**src/rtl/silife_pkg.sv**
```systemverilog
// Shared definitions for the SiLife WS2812 chain driver.
//   ws2812_state_t        : driver FSM state encoding
//   WS2812_BITS_PER_PIXEL : GRB word length sent per cell
//   max_int               : constant helper for counter sizing
package silife_pkg;

  localparam int WS2812_BITS_PER_PIXEL = 24;

  typedef enum logic [2:0] {
    WS_IDLE    = 3'd0,
    WS_LOAD    = 3'd1,
    WS_CAPTURE = 3'd2,
    WS_HIGH    = 3'd3,
    WS_LOW     = 3'd4,
    WS_LATCH   = 3'd5
  } ws2812_state_t;

  function automatic int max_int(input int a, input int b);
    return (a > b) ? a : b;
  endfunction

endpackage

```
**src/rtl/silife_ws2812_if.sv**
```systemverilog
// Matrix scan port between the WS2812 driver and the cell matrix.
//   row_select : row address driven by the scanning driver
//   cells      : row contents returned by the matrix, one cycle after row_select
// master = scanning driver, slave = matrix.
interface silife_ws2812_if #(
  parameter int WIDTH  = 8,
  parameter int HEIGHT = 8
);
  localparam int RW = (HEIGHT > 1) ? $clog2(HEIGHT) : 1;

  logic [RW-1:0]    row_select;
  logic [WIDTH-1:0] cells;

  modport master (output row_select, input cells);
  modport slave  (input row_select, output cells);
endinterface

```
**src/rtl/silife_ws2812_bit.sv**
```systemverilog
// WS2812 single-bit timer. A start pulse loads one bit; dout is high for
// T1H (bit_val=1) or T0H (bit_val=0) cycles and low for the rest of TBIT.
//   clk, reset_n : clock, async active-low reset
//   start        : begin a new bit on the next edge (may coincide with done)
//   bit_val      : value of the bit being started
//   dout         : registered line level
//   done         : high during the last cycle of the bit
module silife_ws2812_bit #(
  parameter int T0H  = 20,
  parameter int T1H  = 40,
  parameter int TBIT = 63,
  parameter int CW   = 12
) (
  input  logic clk,
  input  logic reset_n,
  input  logic start,
  input  logic bit_val,
  output logic dout,
  output logic done
);

  logic [CW-1:0] cnt;
  logic [CW-1:0] low_len;
  logic          active;

  assign done = active && (cnt == '0);

  // cnt counts the remaining cycles of the bit; the line stays high while the
  // remaining count is at least the length of the low phase.
  always_ff @(posedge clk or negedge reset_n) begin
    if (!reset_n) begin
      cnt     <= '0;
      low_len <= '0;
      active  <= 1'b0;
      dout    <= 1'b0;
    end else if (start) begin
      active  <= 1'b1;
      cnt     <= CW'(TBIT - 1);
      low_len <= bit_val ? CW'(TBIT - T1H) : CW'(TBIT - T0H);
      dout    <= 1'b1;
    end else if (cnt != '0) begin
      cnt  <= cnt - CW'(1);
      dout <= (cnt - CW'(1)) >= low_len;
    end else begin
      active <= 1'b0;
      dout   <= 1'b0;
    end
  end

endmodule

```
**src/rtl/silife_ws2812.sv**
```systemverilog
// SiLife WS2812 LED-chain driver. Scans the cell matrix row by row and sends
// every cell as a 24-bit GRB word (live = i_color, dead = 0), MSB first.
//   clk, reset_n  : clock, async active-low reset
//   i_enable      : run continuous frames while high
//   i_color       : GRB colour for live cells, latched at frame start
//   scan          : matrix scan port (row_select out, cells in)
//   o_dout        : WS2812 data line
//   o_busy        : high from frame start to end of latch
//   o_frame_done  : one-cycle pulse on the last latch cycle
//
// state   | meaning
// IDLE    | line low, waiting for i_enable; latches colour on start
// LOAD    | row_select presented to the matrix
// CAPTURE | row captured, first bit of the row started
// HIGH    | high phase of the current bit
// LOW     | low phase of the current bit; advances bit/col/row at its end
// LATCH   | line held low TLATCH cycles, frame_done on the last one
module silife_ws2812
  import silife_pkg::*;
#(
  parameter int WIDTH  = 8,
  parameter int HEIGHT = 8,
  parameter int T0H    = 20,
  parameter int T1H    = 40,
  parameter int TBIT   = 63,
  parameter int TLATCH = 3000
) (
  input  logic                   clk,
  input  logic                   reset_n,
  input  logic                   i_enable,
  input  logic [23:0]            i_color,
  silife_ws2812_if.master        scan,
  output logic                   o_dout,
  output logic                   o_busy,
  output logic                   o_frame_done
);

  localparam int CW = $clog2(max_int(TBIT, TLATCH) + 1);
  localparam int RW = (HEIGHT > 1) ? $clog2(HEIGHT) : 1;
  localparam int XW = (WIDTH > 1) ? $clog2(WIDTH) : 1;
  localparam logic [4:0] LAST_BIT = 5'(WS2812_BITS_PER_PIXEL - 1);

  localparam logic [2:0] S_IDLE    = 3'(WS_IDLE);
  localparam logic [2:0] S_LOAD    = 3'(WS_LOAD);
  localparam logic [2:0] S_CAPTURE = 3'(WS_CAPTURE);
  localparam logic [2:0] S_HIGH    = 3'(WS_HIGH);
  localparam logic [2:0] S_LOW     = 3'(WS_LOW);
  localparam logic [2:0] S_LATCH   = 3'(WS_LATCH);

  logic [2:0]       state;
  logic [23:0]      color_q;
  logic [WIDTH-1:0] row_buf;
  logic [RW-1:0]    row;
  logic [XW-1:0]    col;
  logic [4:0]       bit_idx;
  logic [CW-1:0]    lat_cnt;

  logic [XW-1:0]    col_nx;
  logic [4:0]       bit_nx;
  logic             row_end;
  logic             last_row;
  logic             bit_start;
  logic             bit_val;
  logic             bit_done;
  logic             bit_dout;

  // Indices of the bit following the current one within the row.
  always_comb begin
    col_nx = col;
    bit_nx = bit_idx - 5'd1;
    if (bit_idx == 5'd0) begin
      bit_nx = LAST_BIT;
      col_nx = col - XW'(1);
    end
  end

  assign row_end  = (bit_idx == 5'd0) && (col == '0);
  assign last_row = (row == RW'(HEIGHT - 1));

  // The next bit is started in the done cycle of the previous one so that
  // bits within a row follow each other with no gap. In CAPTURE the row is
  // not yet in row_buf, so the first bit comes straight from the scan port.
  always_comb begin
    bit_start = 1'b0;
    bit_val   = 1'b0;
    if (state == S_CAPTURE) begin
      bit_start = 1'b1;
      bit_val   = scan.cells[WIDTH-1] & color_q[LAST_BIT];
    end else if ((state == S_HIGH || state == S_LOW) && bit_done && !row_end) begin
      bit_start = 1'b1;
      bit_val   = row_buf[col_nx] & color_q[bit_nx];
    end
  end

  always_ff @(posedge clk or negedge reset_n) begin
    if (!reset_n) begin
      state        <= S_IDLE;
      color_q      <= '0;
      row_buf      <= '0;
      row          <= '0;
      col          <= '0;
      bit_idx      <= '0;
      lat_cnt      <= '0;
      o_busy       <= 1'b0;
      o_frame_done <= 1'b0;
    end else begin
      o_frame_done <= 1'b0;
      case (state)
        S_IDLE: begin
          o_busy <= i_enable;
          if (i_enable) begin
            color_q <= i_color;
            row     <= '0;
            state   <= S_LOAD;
          end
        end
        S_LOAD: state <= S_CAPTURE;
        S_CAPTURE: begin
          row_buf <= scan.cells;
          col     <= XW'(WIDTH - 1);
          bit_idx <= LAST_BIT;
          state   <= S_HIGH;
        end
        S_HIGH, S_LOW: begin
          if (bit_done) begin
            if (!row_end) begin
              col     <= col_nx;
              bit_idx <= bit_nx;
              state   <= S_HIGH;
            end else if (!last_row) begin
              row   <= row + RW'(1);
              state <= S_LOAD;
            end else begin
              lat_cnt      <= CW'(TLATCH - 1);
              o_frame_done <= (TLATCH == 1);
              state        <= S_LATCH;
            end
          end else if (state == S_HIGH && !bit_dout) begin
            state <= S_LOW;
          end
        end
        S_LATCH: begin
          if (lat_cnt == '0) begin
            // Stay busy through the restart cycle when running continuously.
            o_busy <= i_enable;
            state  <= S_IDLE;
          end else begin
            lat_cnt      <= lat_cnt - CW'(1);
            o_frame_done <= (lat_cnt == CW'(1));
          end
        end
        default: state <= S_IDLE;
      endcase
    end
  end

  assign scan.row_select = row;
  assign o_dout          = bit_dout;

  silife_ws2812_bit #(
    .T0H  (T0H),
    .T1H  (T1H),
    .TBIT (TBIT),
    .CW   (CW)
  ) u_bit (
    .clk     (clk),
    .reset_n (reset_n),
    .start   (bit_start),
    .bit_val (bit_val),
    .dout    (bit_dout),
    .done    (bit_done)
  );

endmodule
```
**src/flat_wrapper.sv**
```systemverilog
// flat-port wrapper written by rule: the top's interface ports become plain ports
module silife_ws2812_flat import silife_pkg::*;
#(
  parameter int WIDTH  = 8,
  parameter int HEIGHT = 8,
  parameter int T0H    = 20,
  parameter int T1H    = 40,
  parameter int TBIT   = 63,
  parameter int TLATCH = 3000
)
  (clk, reset_n, i_enable, i_color, o_dout, o_busy, o_frame_done, scan_row_select, scan_cells);
  silife_ws2812_if #(.WIDTH(WIDTH), .HEIGHT(HEIGHT)) scan_i ();
  input  logic clk;
  input  logic reset_n;
  input  logic i_enable;
  input  logic [23:0] i_color;
  output logic o_dout;
  output logic o_busy;
  output logic o_frame_done;
  output wire logic [$bits(scan_i.row_select)-1:0] scan_row_select;
  input wire logic [$bits(scan_i.cells)-1:0] scan_cells;
  assign scan_row_select = scan_i.row_select;
  assign scan_i.cells = scan_cells;
  silife_ws2812 #(.WIDTH(WIDTH), .HEIGHT(HEIGHT), .T0H(T0H), .T1H(T1H), .TBIT(TBIT), .TLATCH(TLATCH)) u_core (.clk(clk), .reset_n(reset_n), .i_enable(i_enable), .i_color(i_color), .scan(scan_i), .o_dout(o_dout), .o_busy(o_busy), .o_frame_done(o_frame_done));
endmodule
```
**config.mk**
```make
export PLATFORM = ihp-sg13g2
export DESIGN_NAME = silife_ws2812_flat
export DESIGN_NICKNAME = d
export VERILOG_FILES = /design/src/rtl/silife_pkg.sv /design/src/rtl/silife_ws2812_if.sv /design/src/rtl/silife_ws2812_bit.sv /design/src/rtl/silife_ws2812.sv /design/src/flat_wrapper.sv
export SDC_FILE = /design/constraint.sdc
export NUM_CORES = 1
export LEC_CHECK = 0
export ABC_AREA = 0
export BUFFER_PORTS_ARGS = -buffer_cell sg13g2_buf_2
export CAP_MARGIN = 20
export CORE_MARGIN = 20
export CORE_UTILIZATION = 43
export DETAILED_ROUTE_END_ITERATION = 8
export PLACE_DENSITY_LB_ADDON = 0.1
export SYNTH_ARGS = -nofsm -noshare
export SYNTH_HDL_FRONTEND = slang
export SYNTH_SLANG_ARGS = --single-unit
export TNS_END_PERCENT = 20
```
**constraint.sdc**
```tcl
create_clock -name clk -period 2.2 [get_ports clk]
set_input_delay 0 -clock clk [delete_from_list [all_inputs] [get_ports clk]]
set_output_delay 0 -clock clk [all_outputs]
set_load 0.03 [all_outputs]
```
**ihp-sg13g2_excerpts/config.mk**
```make
# Excerpt of ihp-sg13g2/config.mk
# A value set with ?= is a default, which the design's own settings replace.
export DONT_USE_CELLS += \
sg13g2_lgcp_1 \
sg13g2_sighold \
sg13g2_slgcp_1 \
sg13g2_dfrbp_2
export CORE_MARGIN ?= 17.5
export PLACE_DENSITY ?= 0.65
export MIN_ROUTING_LAYER    ?= Metal2
export MAX_ROUTING_LAYER    ?= Metal5
```
**ihp-sg13g2_excerpts/tech.lef**
```lef
# Excerpt of ihp-sg13g2/lef/sg13g2_tech.lef
LAYER Metal2
  TYPE ROUTING ;
  DIRECTION VERTICAL ;
  PITCH 0.48 ;
  WIDTH 0.20 ;
END Metal2
LAYER Metal3
  TYPE ROUTING ;
  DIRECTION HORIZONTAL ;
  PITCH 0.42 ;
  WIDTH 0.20 ;
END Metal3
LAYER Metal4
  TYPE ROUTING ;
  DIRECTION VERTICAL ;
  PITCH 0.48 ;
  WIDTH 0.20 ;
END Metal4
LAYER Metal5
  TYPE ROUTING ;
  DIRECTION HORIZONTAL ;
  PITCH 0.42 ;
  WIDTH 0.20 ;
END Metal5
# Excerpt of ihp-sg13g2/lef/sg13g2_stdcell.lef
SITE CoreSite
  CLASS CORE ;
  SIZE 0.48 BY 3.78 ;
END CoreSite
```
**ihp-sg13g2_excerpts/setRC.tcl**
```tcl
# Excerpt of ihp-sg13g2/setRC.tcl
# kohm/um and pF/um, for estimates until the routed wires are extracted.
set_layer_rc -layer Metal2 -resistance 2.53519E-03 -capacitance 1.69121E-04
set_layer_rc -layer Metal3 -resistance 1.54329E-03 -capacitance 1.82832E-04
set_layer_rc -layer Metal4 -resistance 6.31424E-04 -capacitance 1.66454E-04
set_layer_rc -layer Metal5 -resistance 6.84051E-04 -capacitance 8.57431E-05
set_wire_rc -signal -resistance 2.07259E-03 -capacitance 1.73072E-04
set_wire_rc -clock -resistance 2.48603E-03 -capacitance 1.44812E-04
```
**ihp-sg13g2_excerpts/cells.lib**
```liberty
/* Parts of the Liberty data used for synthesis and timing (excerpt, values as in the source). It
   holds, for a selection of cell families, the type with the most total area after synthesis of run
   1. It also covers part of the worst setup path after layout of run 1. Delay tables are given for
   some arcs of that path. Other cells, attributes and tables are omitted. */
/* ihp-sg13g2/lib/sg13g2_stdcell_typ_1p20V_25C.lib */
library (sg13g2_stdcell_typ_1p20V_25C) {
  delay_model : table_lookup;
  capacitive_load_unit (1,pf);
  leakage_power_unit : "1pW";
  time_unit : "1ns";
  voltage_unit : "1V";
  nom_temperature : 25;
  nom_voltage : 1.2;
  operating_conditions (sg13g2_stdcell_typ_1p20V_25C) {
    process : 1;
    temperature : 25;
    voltage : 1.2;
  }
  lu_table_template (TIMING_DELAY_7x7ds1) {
    variable_1 : input_net_transition;
    variable_2 : total_output_net_capacitance;
  }
  cell (sg13g2_buf_1) {
    area : 7.2576;
    pin (X) {
      direction : "output";
      function : "A";
      max_capacitance : 0.3;
      timing () {
        related_pin : "A";
        timing_sense : positive_unate;
        timing_type : combinational;
        cell_rise (TIMING_DELAY_7x7ds1) {
          index_1 ("0.0186, 0.0966, 0.174, 0.3294, 0.6408, 1.263, 2.5074");
          index_2 ("0.001, 0.0234, 0.039, 0.0648, 0.108, 0.18, 0.3");
          values ( \
            "0.0497009, 0.115315, 0.158891, 0.230819, 0.350969, 0.551218, 0.884669", \
            "0.0829743, 0.149228, 0.192875, 0.26469, 0.385024, 0.585176, 0.91895", \
            "0.103788, 0.170779, 0.214343, 0.286279, 0.406452, 0.606907, 0.940268", \
            "0.132908, 0.202704, 0.246186, 0.317797, 0.437829, 0.63809, 0.971759", \
            "0.172056, 0.249008, 0.292117, 0.363637, 0.483223, 0.683356, 1.01661", \
            "0.224761, 0.315172, 0.358203, 0.429152, 0.5489, 0.747993, 1.08054", \
            "0.295565, 0.406667, 0.45348, 0.525325, 0.64542, 0.845755, 1.1786" \
          );
        }
      }
    }
    pin (A) {
      direction : "input";
      capacitance : 0.00226339;
    }
  }
  cell (sg13g2_dfrbpq_1) {
    area : 48.9888;
    cell_leakage_power : 510.516;
    pin (Q) {
      direction : "output";
      function : "IQ";
      max_capacitance : 0.3;
      timing () {
        related_pin : "CLK";
        timing_sense : non_unate;
        timing_type : rising_edge;
        cell_fall (TIMING_DELAY_7x7ds1) {
          index_1 ("0.0186, 0.0966, 0.174, 0.3294, 0.6408, 1.263, 2.5074");
          index_2 ("0.001, 0.0234, 0.039, 0.0648, 0.108, 0.18, 0.3");
          values ( \
            "0.154285, 0.209118, 0.243731, 0.300859, 0.396453, 0.555453, 0.820278", \
            "0.191894, 0.246853, 0.281603, 0.338701, 0.434144, 0.593605, 0.857955", \
            "0.217177, 0.272107, 0.306819, 0.363899, 0.459339, 0.618299, 0.883161", \
            "0.253708, 0.308658, 0.343414, 0.400468, 0.495945, 0.654813, 0.919667", \
            "0.304544, 0.359502, 0.394272, 0.451322, 0.546755, 0.705678, 0.97054", \
            "0.373717, 0.428682, 0.463415, 0.520528, 0.615938, 0.774976, 1.03977", \
            "0.460282, 0.51517, 0.549932, 0.607023, 0.702482, 0.861511, 1.12629" \
          );
        }
      }
    }
    pin (CLK) {
      direction : "input";
      capacitance : 0.00276968;
    }
    pin (D) {
      direction : "input";
      capacitance : 0.00141962;
    }
    pin (RESET_B) {
      direction : "input";
      capacitance : 0.00508666;
    }
    ff (IQ,IQN) {
      clear : "RESET_B'";
      clocked_on : "CLK";
      next_state : "D";
    }
  }
  cell (sg13g2_mux2_1) {
    area : 18.144;
    cell_leakage_power : 246.339;
    pin (X) {
      direction : "output";
      function : "(!S*A0)+(S*A1)";
      max_capacitance : 0.3;
    }
    pin (A0) {
      direction : "input";
      capacitance : 0.00278055;
    }
    pin (A1) {
      direction : "input";
      capacitance : 0.00288461;
    }
    pin (S) {
      direction : "input";
      capacitance : 0.00505031;
    }
  }
  cell (sg13g2_o21ai_1) {
    area : 9.072;
    cell_leakage_power : 126.64;
    pin (Y) {
      direction : "output";
      function : "!((A1+A2)*B1)";
      max_capacitance : 0.3;
    }
    pin (A1) {
      direction : "input";
      capacitance : 0.00337155;
    }
    pin (A2) {
      direction : "input";
      capacitance : 0.0033406;
    }
    pin (B1) {
      direction : "input";
      capacitance : 0.00320963;
    }
  }
}
```
**After elaboration in Yosys (flattened, before gate mapping)**

Index checks and enable logic that the tools add are counted.

- $add $sub $neg: 5
- $mul: 0
- Div/mod/pow operators: 0
- $lt $le $gt $ge: 3
- Equality and inequality tests: 17
- Shifts and indexed selects: 0
- Mux-type cells: 44
- Bitwise operators: 2
- Reductions and logical operators: 26

Operators with widths:

| operator | number |
|---|---|
| 2-to-1 mux 12 bit | 6 |
| 2-to-1 mux 3 bit | 13 |
| zero test 12 bit | 2 |
| one-hot mux 12 bit (2 select lines) | 1 |
| subtractor 12 x 1 -> 12 bit (second input constant) | 2 |
| 2-to-1 mux 5 bit | 3 |
| one-hot mux 3 bit (5 select lines) | 1 |
| 2-to-1 mux 1 bit | 13 |
| equality test 12 x 1 -> 1 bit (second input constant) | 1 |
| greater-or-equal comparator 12 bit | 1 |
| one-hot mux 3 bit (2 select lines) | 2 |
| nonzero test 12 bit | 1 |
| != test 2 x 1 -> 1 bit (second input constant) | 5 |
| one-hot mux 5 bit (2 select lines) | 1 |
| AND reduction 5 bit | 2 |
| nonzero test 2 bit | 5 |
| equality test 3 bit (second input constant) | 3 |
| != test 2 bit (second input constant) | 4 |
| equality test 3 x 2 -> 1 bit (second input constant) | 2 |
| zero test 3 bit | 2 |
| less-than comparator 5 x 6 -> 1 bit (second input constant) | 1 |
| 2-to-1 mux 6 bit | 1 |
| AND reduction 3 bit | 2 |
| binary-select mux 1 bit (select 5 bit) | 1 |
| other kinds (15) | 22 |

- Flip-flop bits (word level): 86
- Latch bits: 0
- Bits in writable memories: 0
- ROM bits: 0
- Word-level logic and storage cells: 110
- Memories: 0

**Longest topological paths before layout**

Gate-level depths: netlist of run 1.

- Depth after elaboration: 8
- Mapped depth: 10

**By module**

A second synthesis of run 1 with hierarchy kept.

- Cell total of the unflattened synthesis: 403
- Area, all modules: 7337.1 um2

Modules (own cells, without submodules):

| module | instances | cells each | area an instance (um2) | sequential area each (um2) |
|---|---|---|---|---|
| silife_ws2812 | 1 | 307 | 5713.3 | 2939.3 |
| silife_ws2812_bit | 1 | 96 | 1623.9 | 832.8 |

**Worst setup path before layout of run 1**

No wires, ideal clock.

- Path type: register -> register
- Start point: register u_core.bit_idx[1]
- End point: register u_core.lat_cnt[1]
- Setup time: 0.127 ns
- Arrival: 1.355 ns
- Required time: 2.073 ns
- Setup slack: 0.718 ns
- Cell stages (with the launch flop): 10
- Path buffers: 3
- Clock period less this slack: 1.482 ns
- Cell sequence: dfrbpq_1 -> buf_16 -> or3_1 -> buf_8 -> nor4_2 -> nand4_1 -> a21o_1 -> buf_4 -> a21o_1 -> o21ai_1

- Longest elaborated chain between the ends: 4

RTL lines:

| what | RTL line | RTL |
|---|---|---|
| start, declared | silife_ws2812.sv:55 | `logic [4:0] bit_idx;` |
| start signal, assigned | silife_ws2812.sv:128 | `bit_idx <= bit_nx;` |
| zero test 5 bit | silife_ws2812.sv:77 | `assign row_end = (bit_idx == 5'd0) && (col == '0);` |
| logical AND 1 bit | silife_ws2812.sv:77 |  |
| != test 2 x 1 -> 1 bit (no line) | n/a |  |
| AND reduction 5 bit (no line) | n/a |  |
| end signal, assigned | silife_ws2812.sv:134 | `lat_cnt <= CW'(TLATCH - 1);` |
| end signal, assigned | silife_ws2812.sv:148 | `lat_cnt <= lat_cnt - CW'(1);` |
| end, declared | silife_ws2812.sv:56 | `logic [CW-1:0] lat_cnt;` |

Every way passes these cells.
A chain may end at the register's enable or synchronous reset.

**Final worst setup path of run 1**

- Start point: register u_core.state[1]
- End point: register u_core.u_bit.low_len[4]

- Longest elaborated chain between the ends: 7
- Elaborated cells between the ends (all ways): 11

RTL lines:

| what | RTL line | RTL |
|---|---|---|
| start, declared | silife_ws2812.sv:50 | `logic [2:0] state;` |
| start signal, assigned | silife_ws2812.sv:97 | `state <= S_IDLE;` |
| start signal, assigned | silife_ws2812.sv:114 | `state <= S_LOAD;` |
| start signal, assigned | silife_ws2812.sv:117 | `S_LOAD: state <= S_CAPTURE;` |
| equality test 3 x 2 -> 1 bit or equality test 3 bit (tied branches) | silife_ws2812.sv:89 | `end else if ((state == S_HIGH \|\| state == S_LOW) && bit_done && !row_end) begin` |
| logical OR 1 bit | silife_ws2812.sv:89 |  |
| logical AND 1 bit (2 in a row) | silife_ws2812.sv:89 |  |
| 2-to-1 mux 1 bit | silife_ws2812.sv:89 |  |
| 2-to-1 mux 1 bit | silife_ws2812.sv:86 | `if (state == S_CAPTURE) begin` |
| 2-to-1 mux 6 bit | silife_ws2812_bit.sv:39 | `low_len <= bit_val ? CW'(TBIT - T1H) : CW'(TBIT - T0H);` |
| end signal, assigned | silife_ws2812_bit.sv:39 |  |
| end, declared | silife_ws2812_bit.sv:23 | `logic [CW-1:0] low_len;` |

Several ways; a longest one is shown, not always the timed one.

**Use of the excerpt's cells after synthesis of run 1**

Instances and area:

| library cell | number | area (um2) |
|---|---|---|
| dfrbpq_1 | 77 | 3772.1 |
| mux2_1 | 47 | 852.8 |
| o21ai_1 | 51 | 462.7 |
| buf_1 | 17 | 123.4 |
| types not in the excerpt (30) | 241 | 2363.8 |
| total | 433 | 7574.8 |

**Cell delays on the worst setup path of the routed design of run 1**

Extracted parasitics: loads include the wires, and delays are computed at the effective capacitance, not at the whole load.

- Path type: register -> register
- Clock arrival at the launching flip-flop: 0.3278 ns

Arc by arc:

| library cell | timing arc | edge in and out | wire delay to the input (ns) | input slew (ns) | load (pF) | cell delay (ns) |
|---|---|---|---|---|---|---|
| dfrbpq_1 | CLK to Q | rise to fall | 0.0000 | 0.0343 | 0.0091 | 0.1816 |
| buf_1 | A to X | fall to fall | 0.0001 | 0.0366 | 0.0252 | 0.1197 |
| nor2b_1 | A to Y | fall to rise | 0.0002 | 0.0842 | 0.0185 | 0.1665 |
| a22oi_1 | A2 to Y | rise to fall | 0.0002 | 0.1717 | 0.0265 | 0.2255 |
| nor4_2 | C to Y | fall to rise | 0.0003 | 0.1801 | 0.0085 | 0.1791 |
| buf_1 | A to X | rise to rise | 0.0001 | 0.1443 | 0.0310 | 0.1836 |
| buf_1 | A to X | rise to rise | 0.0004 | 0.1327 | 0.0341 | 0.1886 |
| nand4_1 | A to Y | rise to fall | 0.0006 | 0.1447 | 0.0051 | 0.1305 |
| nand3_1 | B to Y | fall to rise | 0.0000 | 0.1081 | 0.0085 | 0.0867 |
| a21o_1 | A1 to X | rise to rise | 0.0001 | 0.0646 | 0.0019 | 0.1046 |

- Arrival: 1.8962 ns
- Required time: 2.4152 ns
- Setup slack: 0.5190 ns

==> flow_metrics.env, run 1 <==
export IMPL_drive_gt1_share_pct=12.6
export IMPL_clock_path_buffers=2
export IMPL_antenna_found_initial=0
export IMPL_gr_usage_all_layers_pct=6.22
export IMPL_cp_required_ps=2420
export IMPL_finalMaxSlewViolations=0
export IMPL_clk_pin_slew_worst_paths_ps=30
export IMPL_slew_limit_headroom_pct=84.4
export IMPL_synth_area_sq_mm=0.00758
export IMPL_synth_ff_latch_count=77
export IMPL_drt_metal2_wl_um=6990
export IMPL_nNetsFinal=558
export IMPL_criticalPathCategory="register to register"
export IMPL_min_period_ps=1680
export IMPL_wl_per_cell_um=24.6
export IMPL_fmaxAchievable_mhz=595
export IMPL_regToRegStartpoint="u_core.state[1]"
export IMPL_fanout_violations=1
export IMPL_cts_root_buf="buf_4"
export IMPL_via_per_inst=6.27
export IMPL_cts_tree="done"
export IMPL_fin_area_sq_mm=0.00878
export IMPL_status="complete, but fails checks"
export IMPL_violations="max-fanout violations"
export IMPL_cp_common_cell="buf_1"
export IMPL_leakage_uw=0.566
export IMPL_tns_ps=0
export IMPL_first_global_vias=3504
export IMPL_fin_crit_sh_pct=76.4
export IMPL_synth_cells=433
export IMPL_fill_cells=970
export IMPL_grt_pass1_wl_um=21200
export IMPL_syn_area_per_cell_sq_um=17.5
export IMPL_drc=0
export IMPL_synth_nets=468
export IMPL_ff2ff_setup_slack_ps=520
export IMPL_r2r_end="u_core.u_bit.low_len[4]"
export IMPL_rows=34
export IMPL_rsz0062_at_grt="false"
export IMPL_cp_start_kind="register"
export IMPL_die_h_um=173
export IMPL_grt_overflow_total=0
export IMPL_area_growth_pct=15.9
export IMPL_clock_latency_ps=330
export IMPL_cts_made_buffers=17
export IMPL_critPathSlowestCell="a22oi_1"
export IMPL_cp_slowest_stage_delay_ps=230
export IMPL_port_buffers=40
export IMPL_ys_seq_area_share_pct=49.8
export IMPL_dp_slack_ps=520
export IMPL_hold_violations=0
export IMPL_die_w_um=173
export IMPL_drt_pass1_iterations=4
export IMPL_crit_fanout=8
export IMPL_crit_path_end_kind="register"
export IMPL_drt_total_wl_um=12900
export IMPL_vias=3285
export IMPL_start_util_pct=44.5
export IMPL_place_gp_congestion=0.488
export IMPL_dr_wl_metal4_um=104
export IMPL_wl_metal3_um=5790
export IMPL_tightest_slew_ps=392
export IMPL_core_sq_mm=0.0170
export IMPL_vdd_drop_max_uv=3450
export IMPL_antenna_left=0
export IMPL_dp_cells=471
export IMPL_dpl_hpwl_um=9540
export IMPL_yosys_warnings=1
export IMPL_hp_class="input port to async pin"
export IMPL_crit_path_cell_trace="buf_1 > nor2b_1 > a22oi_1 > nor4_2 > buf_1 > buf_1 > nand4_1 > nand3_1 > a21o_1"
export IMPL_crit_arrival_ps=1900
export IMPL_tap_cells=0
export IMPL_cts_sinks=77
export IMPL_finalWorstSetupSlack_ps=519
export IMPL_drv_cap=0
export IMPL_top_layer="Metal4"
export IMPL_final_cells=524
export IMPL_p_total_uw=2890
export IMPL_synth_cell_types=34
export IMPL_antenna_cells=0
export IMPL_cts_resized=0
export IMPL_ios=41
export IMPL_ctsHtreeMaxLevel=4
export IMPL_fin_skew_ps=7.97
export IMPL_place_area_sq_mm=0.00783
export IMPL_drtIter0Drc=202
export IMPL_power_density_mw_per_mm2=329
export IMPL_dieArea_sq_mm=0.0298
export IMPL_worst_r2r_path_depth=9
export IMPL_grt_max_degree=17
export IMPL_critPathLaunch="u_core.state[1]"
export IMPL_setup_viol=0
[cell usage in the layout (no fill, tap or decap), types with 9 or more instances in the layout]
cell and instances:
nand2b_1 10, buf_8 16, mux2_1 47, dfrbpq_1 77, nor2b_1 17, nor2_1 26
dlygate4sd3_1 33, a21o_1 9, nor3_1 23, o21ai_1 51, nand2_1 23, nand3_1 9
inv_1 20, a21oi_1 26, a22oi_1 9, buf_2 41, buf_1 28
[flip-flops by register name, indices dropped and copies added, names as in the netlist, 3 cells and up]
register and count:
u_core.col 3, u_core.scan.row_select 3, u_core.bit_idx 5, u_core.row_buf 8, u_core.lat_cnt 12, u_core.u_bit.low_len 3, u_core.color_q 24, u_core.u_bit.cnt 12
u_core.state 3
[per-layer routing]
metal   GRT usage, %  vias up
Metal4             0        0
Metal1             -     1772
Metal2          15.3     1488
Metal5             0        -
Metal3          10.2       25
[cell usage after synthesis, drive strengths merged]
master  number  share of area, %
nand3        9               1.1
xor2         1              0.19
dfrbpq      77                50
nor2b       17               2.0
nor2        26               2.5
o21ai       51               6.1
nor3        24               3.0
or3          2              0.34
inv         17               1.2
mux2        47                11
nand2b      10               1.2
or2          6              0.72
a21oi       27               3.3
and4         3              0.57
nand3b       1              0.17
and2         7              0.84
xnor2        7               1.3
a221oi       6               1.1
a21o         9               1.5
or4          1              0.19
nand2       24               2.3
and3         2              0.34
buf         32               4.4
nand4        6              0.86
a22oi        9               1.3
nor4        12               2.3
[cell families (layout without fill, tap and decap cells)]
family | count (synthesis) | in the layout | synth area share (%)
and+or+nand+nor | 150 | 150 | 18.4
AOI/OAI and AO/OA | 102 | 102 | 13.4
muxes | 47 | 47 | 11.3
buffers and inverters | 49 | 140 | 5.61
DFF | 77 | 77 | 49.8
xor gates and xnor gates | 8 | 8 | 1.53
[layout make-up]
| type | count | area (sq um) | area share (%) |
|---|---|---|---|
| Multi-Input combinational cell | 307 | 3380 | 38.5 |
| Sequential cell | 77 | 3770 | 43.0 |
| Clock buffer | 17 | 392 | 4.46 |
| Inverter | 17 | 92.5 | 1.05 |
| Clock inverter | 3 | 16.3 | 0.186 |
| Timing Repair Buffer | 103 | 1130 | 12.9 |
[how the worst max path moves through the flow]
stage	slack [ps]	to
6_report	520	u_core.u_bit.low_len[4]
5_1_grt	370	u_core.u_bit.low_len[4]
4_1_cts	510	u_core.u_bit.low_len[4]
3_5_place_dp	520	u_core.u_bit.low_len[4]
3_3_place_gp	540	u_core.u_bit.low_len[4]
2_1_floorplan	720	u_core.lat_cnt[1]
[metrics by stage]
stage	util, %	hold slack [ps]
floorplan	-	72.3
global placement	46.0	187
detailed placement	46.0	189
CTS	51.6	55.5
global route	51.6	54.7
finish	51.6	57.3
[critical path, delay by kind of cell, from the launching register on]
family | cells | cell delay (ps)
buffers and inverters | 3 | 490
AND/OR/NAND/NOR | 4 | 570
flip-flops | 1 | 180
AO/OA/AOI/OAI | 2 | 330
[repair_timing]
action / CTS / global route
hold buffers: 33 / 0
hold endpoints to repair: 37 / 0
setup buffers: 0 / 0
[power by group]
part / internal (uW) / switching, uW
sequential: 1880 / 0.695
combinational: 51.2 / 30.4
clock: 551 / 368
Power figures use the tool's default switching activity.
==> run 2, diff against run 1 <==
clock period = 1.65 ns   (was 2.2 ns; I/O delays follow)
==> run 2 against run 1 <==
The run still ends with max-fanout violations unresolved. Design area increased by 1.8%. Setup slack got worse by 350 ps. Utilization increased by 0.91 points. Die area unchanged. Register-to-register slack got worse by 350 ps. Cell count increased by 3.4%. Total power increased by 34%. Maximum frequency increased by 13%. Combinational power increased by 37%. Non-clock buffer count increased by 18. Sequential share of layout area decreased by 0.74 points. Critical path depth decreased by 2. Largest cell class unchanged. Highest routed layer unchanged.
==> flow_metrics.env, run 2 (synthesized netlist as in run 1, its figures left out) <==
export IMPL_drt_total_wl_um=13200
export IMPL_final_common_cell="dfrbpq_1"
export IMPL_clk_pin_slew_worst_paths_ps=30
export IMPL_crit_path_cell_trace="nor4_2 > buf_1 > and4_1 > a21oi_1 > a21o_1 > a21o_1 > o21ai_1"
export IMPL_drv_cap=0
export IMPL_hold_violations=0
export IMPL_p_total_uw=3860
export IMPL_place_gp_congestion=0.488
export IMPL_crit_arrival_ps=1690
export IMPL_place_area_sq_mm=0.00795
export IMPL_fin_crit_sh_pct=89.8
export IMPL_area_growth_pct=17.9
export IMPL_ctsHtreeMaxLevel=4
export IMPL_drtIter0Drc=89
export IMPL_leakage_uw=0.564
export IMPL_die_w_um=173
export IMPL_cts_tree="done"
export IMPL_cp_slowest_stage_delay_ps=230
export IMPL_start_util_pct=44.5
export IMPL_ios=41
export IMPL_grt_max_degree=17
export IMPL_largest_reg_flops=24
export IMPL_tns_ps=0
export IMPL_top_regs="u_core.color_q: 24 flops, u_core.lat_cnt: 12 flops, u_core.u_bit.cnt: 12 flops"
export IMPL_first_global_vias=3506
export IMPL_rows=34
export IMPL_min_period_ps=1480
export IMPL_port_buffers=40
export IMPL_tightest_slew_ps=274
export IMPL_cp_common_cell="a21o_1"
export IMPL_drc=0
export IMPL_fin_area_sq_mm=0.00893
export IMPL_cts_made_buffers=17
export IMPL_worst_path_buf_inv=1
export IMPL_crit_path_end_kind="register"
export IMPL_cts_sinks=77
export IMPL_crit_fanout=8
export IMPL_finalMaxSlewViolations=0
export IMPL_cp_start_kind="register"
export IMPL_dpl_hpwl_um=9900
export IMPL_vdd_drop_max_uv=10800
export IMPL_final_cell_mix="dfrbpq_1, o21ai_1, mux2_1, buf_2, buf_1"
export IMPL_power_density_mw_per_mm2=432
export IMPL_wl_per_cell_um=24.4
export IMPL_gr_usage_all_layers_pct=6.39
export IMPL_nNetsFinal=576
export IMPL_fmaxAchievable_mhz=675
export IMPL_drive_gt1_share_pct=13.1
export IMPL_status="complete, but fails checks"
export IMPL_cts_root_buf="buf_4"
export IMPL_slew_limit_headroom_pct=89.1
export IMPL_critPathSlowestCell="a21o_1"
export IMPL_grt_overflow_total=0
export IMPL_vias=3338
export IMPL_grt_pass1_wl_um=21500
export IMPL_setup_viol=0
export IMPL_fanout_violations=1
export IMPL_criticalPathCategory="register to register"
export IMPL_clock_path_buffers=2
export IMPL_largest_register="u_core.color_q"
export IMPL_die_h_um=173
export IMPL_antenna_found_initial=0
export IMPL_antenna_left=0
export IMPL_dieArea_sq_mm=0.0298
export IMPL_violations="max-fanout violations"
export IMPL_fin_skew_ps=3.68
export IMPL_drt_pass1_iterations=4
export IMPL_clock_latency_ps=340
export IMPL_antenna_cells=0
export IMPL_via_per_inst=6.16
export IMPL_tap_cells=0
export IMPL_core_sq_mm=0.0170
export IMPL_cp_required_ps=1860
export IMPL_hp_class="input port to register"
export IMPL_critical_path_top_delay_family="compound AO/OA/AOI/OAI gates"
export IMPL_rsz0062_at_grt="false"
[run 2: worst paths after layout]
path	from	endpoint	slack, ps	cells past startpoint
setup / recovery	u_core.u_bit.cnt[0]	u_core.lat_cnt[1]	170	7
hold / removal	i_enable	u_core.scan.row_select[2]	210	3
setup reg to reg	u_core.u_bit.cnt[0]	u_core.lat_cnt[1]	170	7
hold reg to reg	u_core.u_bit.cnt[11]	u_core.u_bit.cnt[11]	290	2
max in group asynchronous	reset_n	u_core.scan.row_select[1]	850	4
min in group asynchronous	reset_n	u_core.color_q[12]	240	2
[run 2: final cells by class]
class / instances / area, sq um
repair buffers: 121 / 1280
inverters: 17 / 92.5
flip-flops and latches: 77 / 3770
multi-input cells: 307 / 3380
clock buffers: 17 / 392
fillers: 931 / 8090
clock inverters: 3 / 16.3
[run 2: what timing repair did]
action                                 4_1_cts  5_1_grt
setup endpoints to repair                    0        1
hold buffers                                34        0
setup buffers                                0        2
endpoints found under the hold margin       39        0
resized for setup                            0        1
[run 2: where the power goes]
part | internal (uW) | switching [uW]
Combinational | 70.2 | 41.6
Sequential | 2510 | 0.904
Clock | 736 | 498
[run 2: worst register-to-register path, delay by kind of cell (launching register included)]
family / cells / stage delay (ps)
buffers and inverters: 1 / 140
and+or+nand+nor: 2 / 410
AOI/OAI and AO/OA: 4 / 590
DFF: 1 / 220
[run 2: layer usage]
| layer | track usage, % | part of all wire (%) | vias to the layer above | wire, um |
|---|---|---|---|---|
| Metal5 | 0 | 0 | - | 0 |
| Metal4 | 0.0463 | 1.3 | 0 | 170 |
| Metal2 | 16.0 | 54 | 1494 | 7090 |
| Metal1 | - | - | 1812 | - |
| Metal3 | 10.2 | 45 | 32 | 5990 |
[run 2: stage by stage]
stage / setup WS (ps) / hold slack [ps] / utilization [%] / instances
6_report: 168 / 212 / 52.5 / 542
5_1_grt: 22.2 / 183 / 52.5 / 542
4_1_cts: 103 / 194 / 52.4 / 540
3_5_place_dp: 128 / 180 / 46.7 / 486
3_3_place_gp: 169 / 179 / 46.7 / 486
2_1_floorplan: 168 / 72.3 / - / 433
==> run 3, diff against run 2 <==
RECOVER_POWER = 50   (was not set)
clock period = 1.2 ns   (was 1.65 ns; I/O delays follow)
==> run 3 against run 2 <==
The run ends with max-fanout violations, negative setup slack unresolved. Sequential power is 37% higher. Sequential share of layout area is 4.4 points lower. Cell count is 20% higher. Non-clock buffer count is 94 higher. Sequential cell count stayed put. Wire length is 9.2% higher. Clock power is 50% higher. Die area stayed put. Setup slack worse by 260 ps. Combinational power is 41% higher. Clock-buffer cell count is 12 higher. Clock skew is 0.70 ps higher. Critical endpoint is now u_core.u_bit.low_len[4].
==> flow_metrics.env, run 3 (synthesized netlist as in run 1, its figures left out) <==
export IMPL_rows=34
export IMPL_grt_max_degree=17
export IMPL_fin_crit_sh_pct=108
export IMPL_endpoint="u_core.u_bit.low_len[4]"
export IMPL_tap_cells=0
export IMPL_grt_overflow_total=0
export IMPL_power_density_mw_per_mm2=545
export IMPL_drv_cap=0
export IMPL_fanout_violations=1
export IMPL_area_growth_pct=32.0
export IMPL_drive_gt1_share_pct=19.1
export IMPL_leakage_uw=0.502
export IMPL_nNetsFinal=670
export IMPL_min_period_ps=1290
export IMPL_hp_class="input port to register"
export IMPL_grt_pass1_wl_um=23400
export IMPL_crit_path_end_kind="register"
export IMPL_largest_register="u_core.color_q"
export IMPL_dp_cells=573
export IMPL_port_buffers=40
export IMPL_antenna_cells=0
export IMPL_final_common_cell="buf_1"
export IMPL_fill_cells=922
export IMPL_fin_skew_ps=4.38
export IMPL_final_cells=648
export IMPL_cp_start_kind="register"
export IMPL_regToRegStartpoint="u_core.bit_idx[0]"
export IMPL_criticalPathCategory="register to register"
export IMPL_cts_sinks=77
export IMPL_setup_viol=26
export IMPL_ff2ff_setup_slack_ps=-90
export IMPL_critPathLaunch="u_core.bit_idx[0]"
export IMPL_dpl_hpwl_um=10900
export IMPL_core_sq_mm=0.0170
export IMPL_violations="max-fanout violations, negative setup slack"
export IMPL_crit_fanout=7
export IMPL_gr_usage_all_layers_pct=6.88
export IMPL_die_h_um=173
export IMPL_p_total_uw=5450
export IMPL_ios=41
export IMPL_clock_latency_ps=330
export IMPL_drc=0
export IMPL_tns_ps=-871
export IMPL_first_global_vias=3857
export IMPL_crit_arrival_ps=1500
export IMPL_finalWorstSetupSlack_ps=-92.2
export IMPL_antenna_found_initial=0
export IMPL_start_util_pct=44.5
export IMPL_dieArea_sq_mm=0.0298
export IMPL_rsz0062_at_grt="true"
export IMPL_drtIter0Drc=147
export IMPL_final_cell_mix="buf_1, dfrbpq_1, buf_2, o21ai_1, mux2_1"
export IMPL_tightest_slew_ps=225
export IMPL_antenna_left=0
export IMPL_status="complete, but fails checks"
export IMPL_drt_total_wl_um=14500
export IMPL_clock_path_buffers=2
export IMPL_slew_limit_headroom_pct=91.0
export IMPL_ctsHtreeMaxLevel=4
export IMPL_hold_violations=0
export IMPL_worst_r2r_path_depth=8
export IMPL_vdd_drop_max_uv=6480
export IMPL_cp_required_ps=1410
export IMPL_via_per_inst=5.71
export IMPL_top_regs="u_core.color_q: 24 flops, u_core.lat_cnt: 12 flops, u_core.u_bit.cnt: 12 flops"
export IMPL_vias=3700
export IMPL_cts_made_buffers=17
export IMPL_postLayoutCoreUtil_pct=58.7
export IMPL_cts_root_buf="buf_4"
export IMPL_r2r_end="u_core.u_bit.low_len[4]"
export IMPL_finalMaxSlewViolations=0
export IMPL_largest_reg_flops=24
export IMPL_place_gp_congestion=0.501
export IMPL_die_w_um=173
export IMPL_cts_tree="done"
export IMPL_clk_pin_slew_worst_paths_ps=40
export IMPL_fmaxAchievable_mhz=774
export IMPL_drt_pass1_iterations=4
export IMPL_wl_per_cell_um=22.3
[run 3: final cells by class]
type	instances	area, sq um	area share (%)
Clock inverter	3	16.3	0.163
Multi-Input combinational cell	307	3510	35.1
Timing Repair Buffer	215	2120	21.2
Inverter	17	92.5	0.925
Clock buffer	29	479	4.79
Sequential cell	77	3780	37.8
[run 3: timing repair]
item,in CTS,in global routing
hold buffers,34,0
hold endpoints to repair,37,0
setup buffers,5,4
endpoints found under the setup margin,38,46
gates cloned,0,0
gates resized for setup,20,33
pin swaps,13,15
[run 3: metal layers]
layer   global-route usage, %  wire length, um  vias up
Metal1                      -                -     2011
Metal2                   18.2             8180     1632
Metal3                   10.2             5960       55
Metal4                 0.0154              317        2
Metal5                      0                9        -
[run 3: where the power goes]
group	switching (uW)	internal, uW
logic	59.2	98.2
registers	1.34	3450
clock network	716	1120
[run 3: how the worst min path moves through the flow]
stage	from	end	cells past startpoint
global route	i_color[15]	u_core.color_q[15]	3
CTS	i_enable	u_core.scan.row_select[2]	3
finish	i_enable	u_core.scan.row_select[2]	3
detailed placement	i_enable	u_core.scan.row_select[2]	2
global placement	i_enable	u_core.scan.row_select[2]	2
floorplan	i_enable	u_core.scan.row_select[2]	1
[run 3: through the flow]
| stage | worst slack (ps) | instance area, sq um | hold slack, ps |
|---|---|---|---|
| global route | -183 | 10000 | 193 |
| CTS | -86.6 | 9820 | 187 |
| detailed placement | -120 | 8670 | 174 |
| floorplan | -228 | 7580 | 72.3 |
| global placement | -119 | 8670 | 170 |
| finish | -92.2 | 10000 | 204 |
[run 3: worst max-delay path: stages, from the launching register on]
cell and delay (ps):
dfrbpq_2 190, or3_1 170, nor4_2 170, buf_2 140, nor4_2 60, buf_2 130, nand4_1 50, nand3_1 130
a21o_1 140
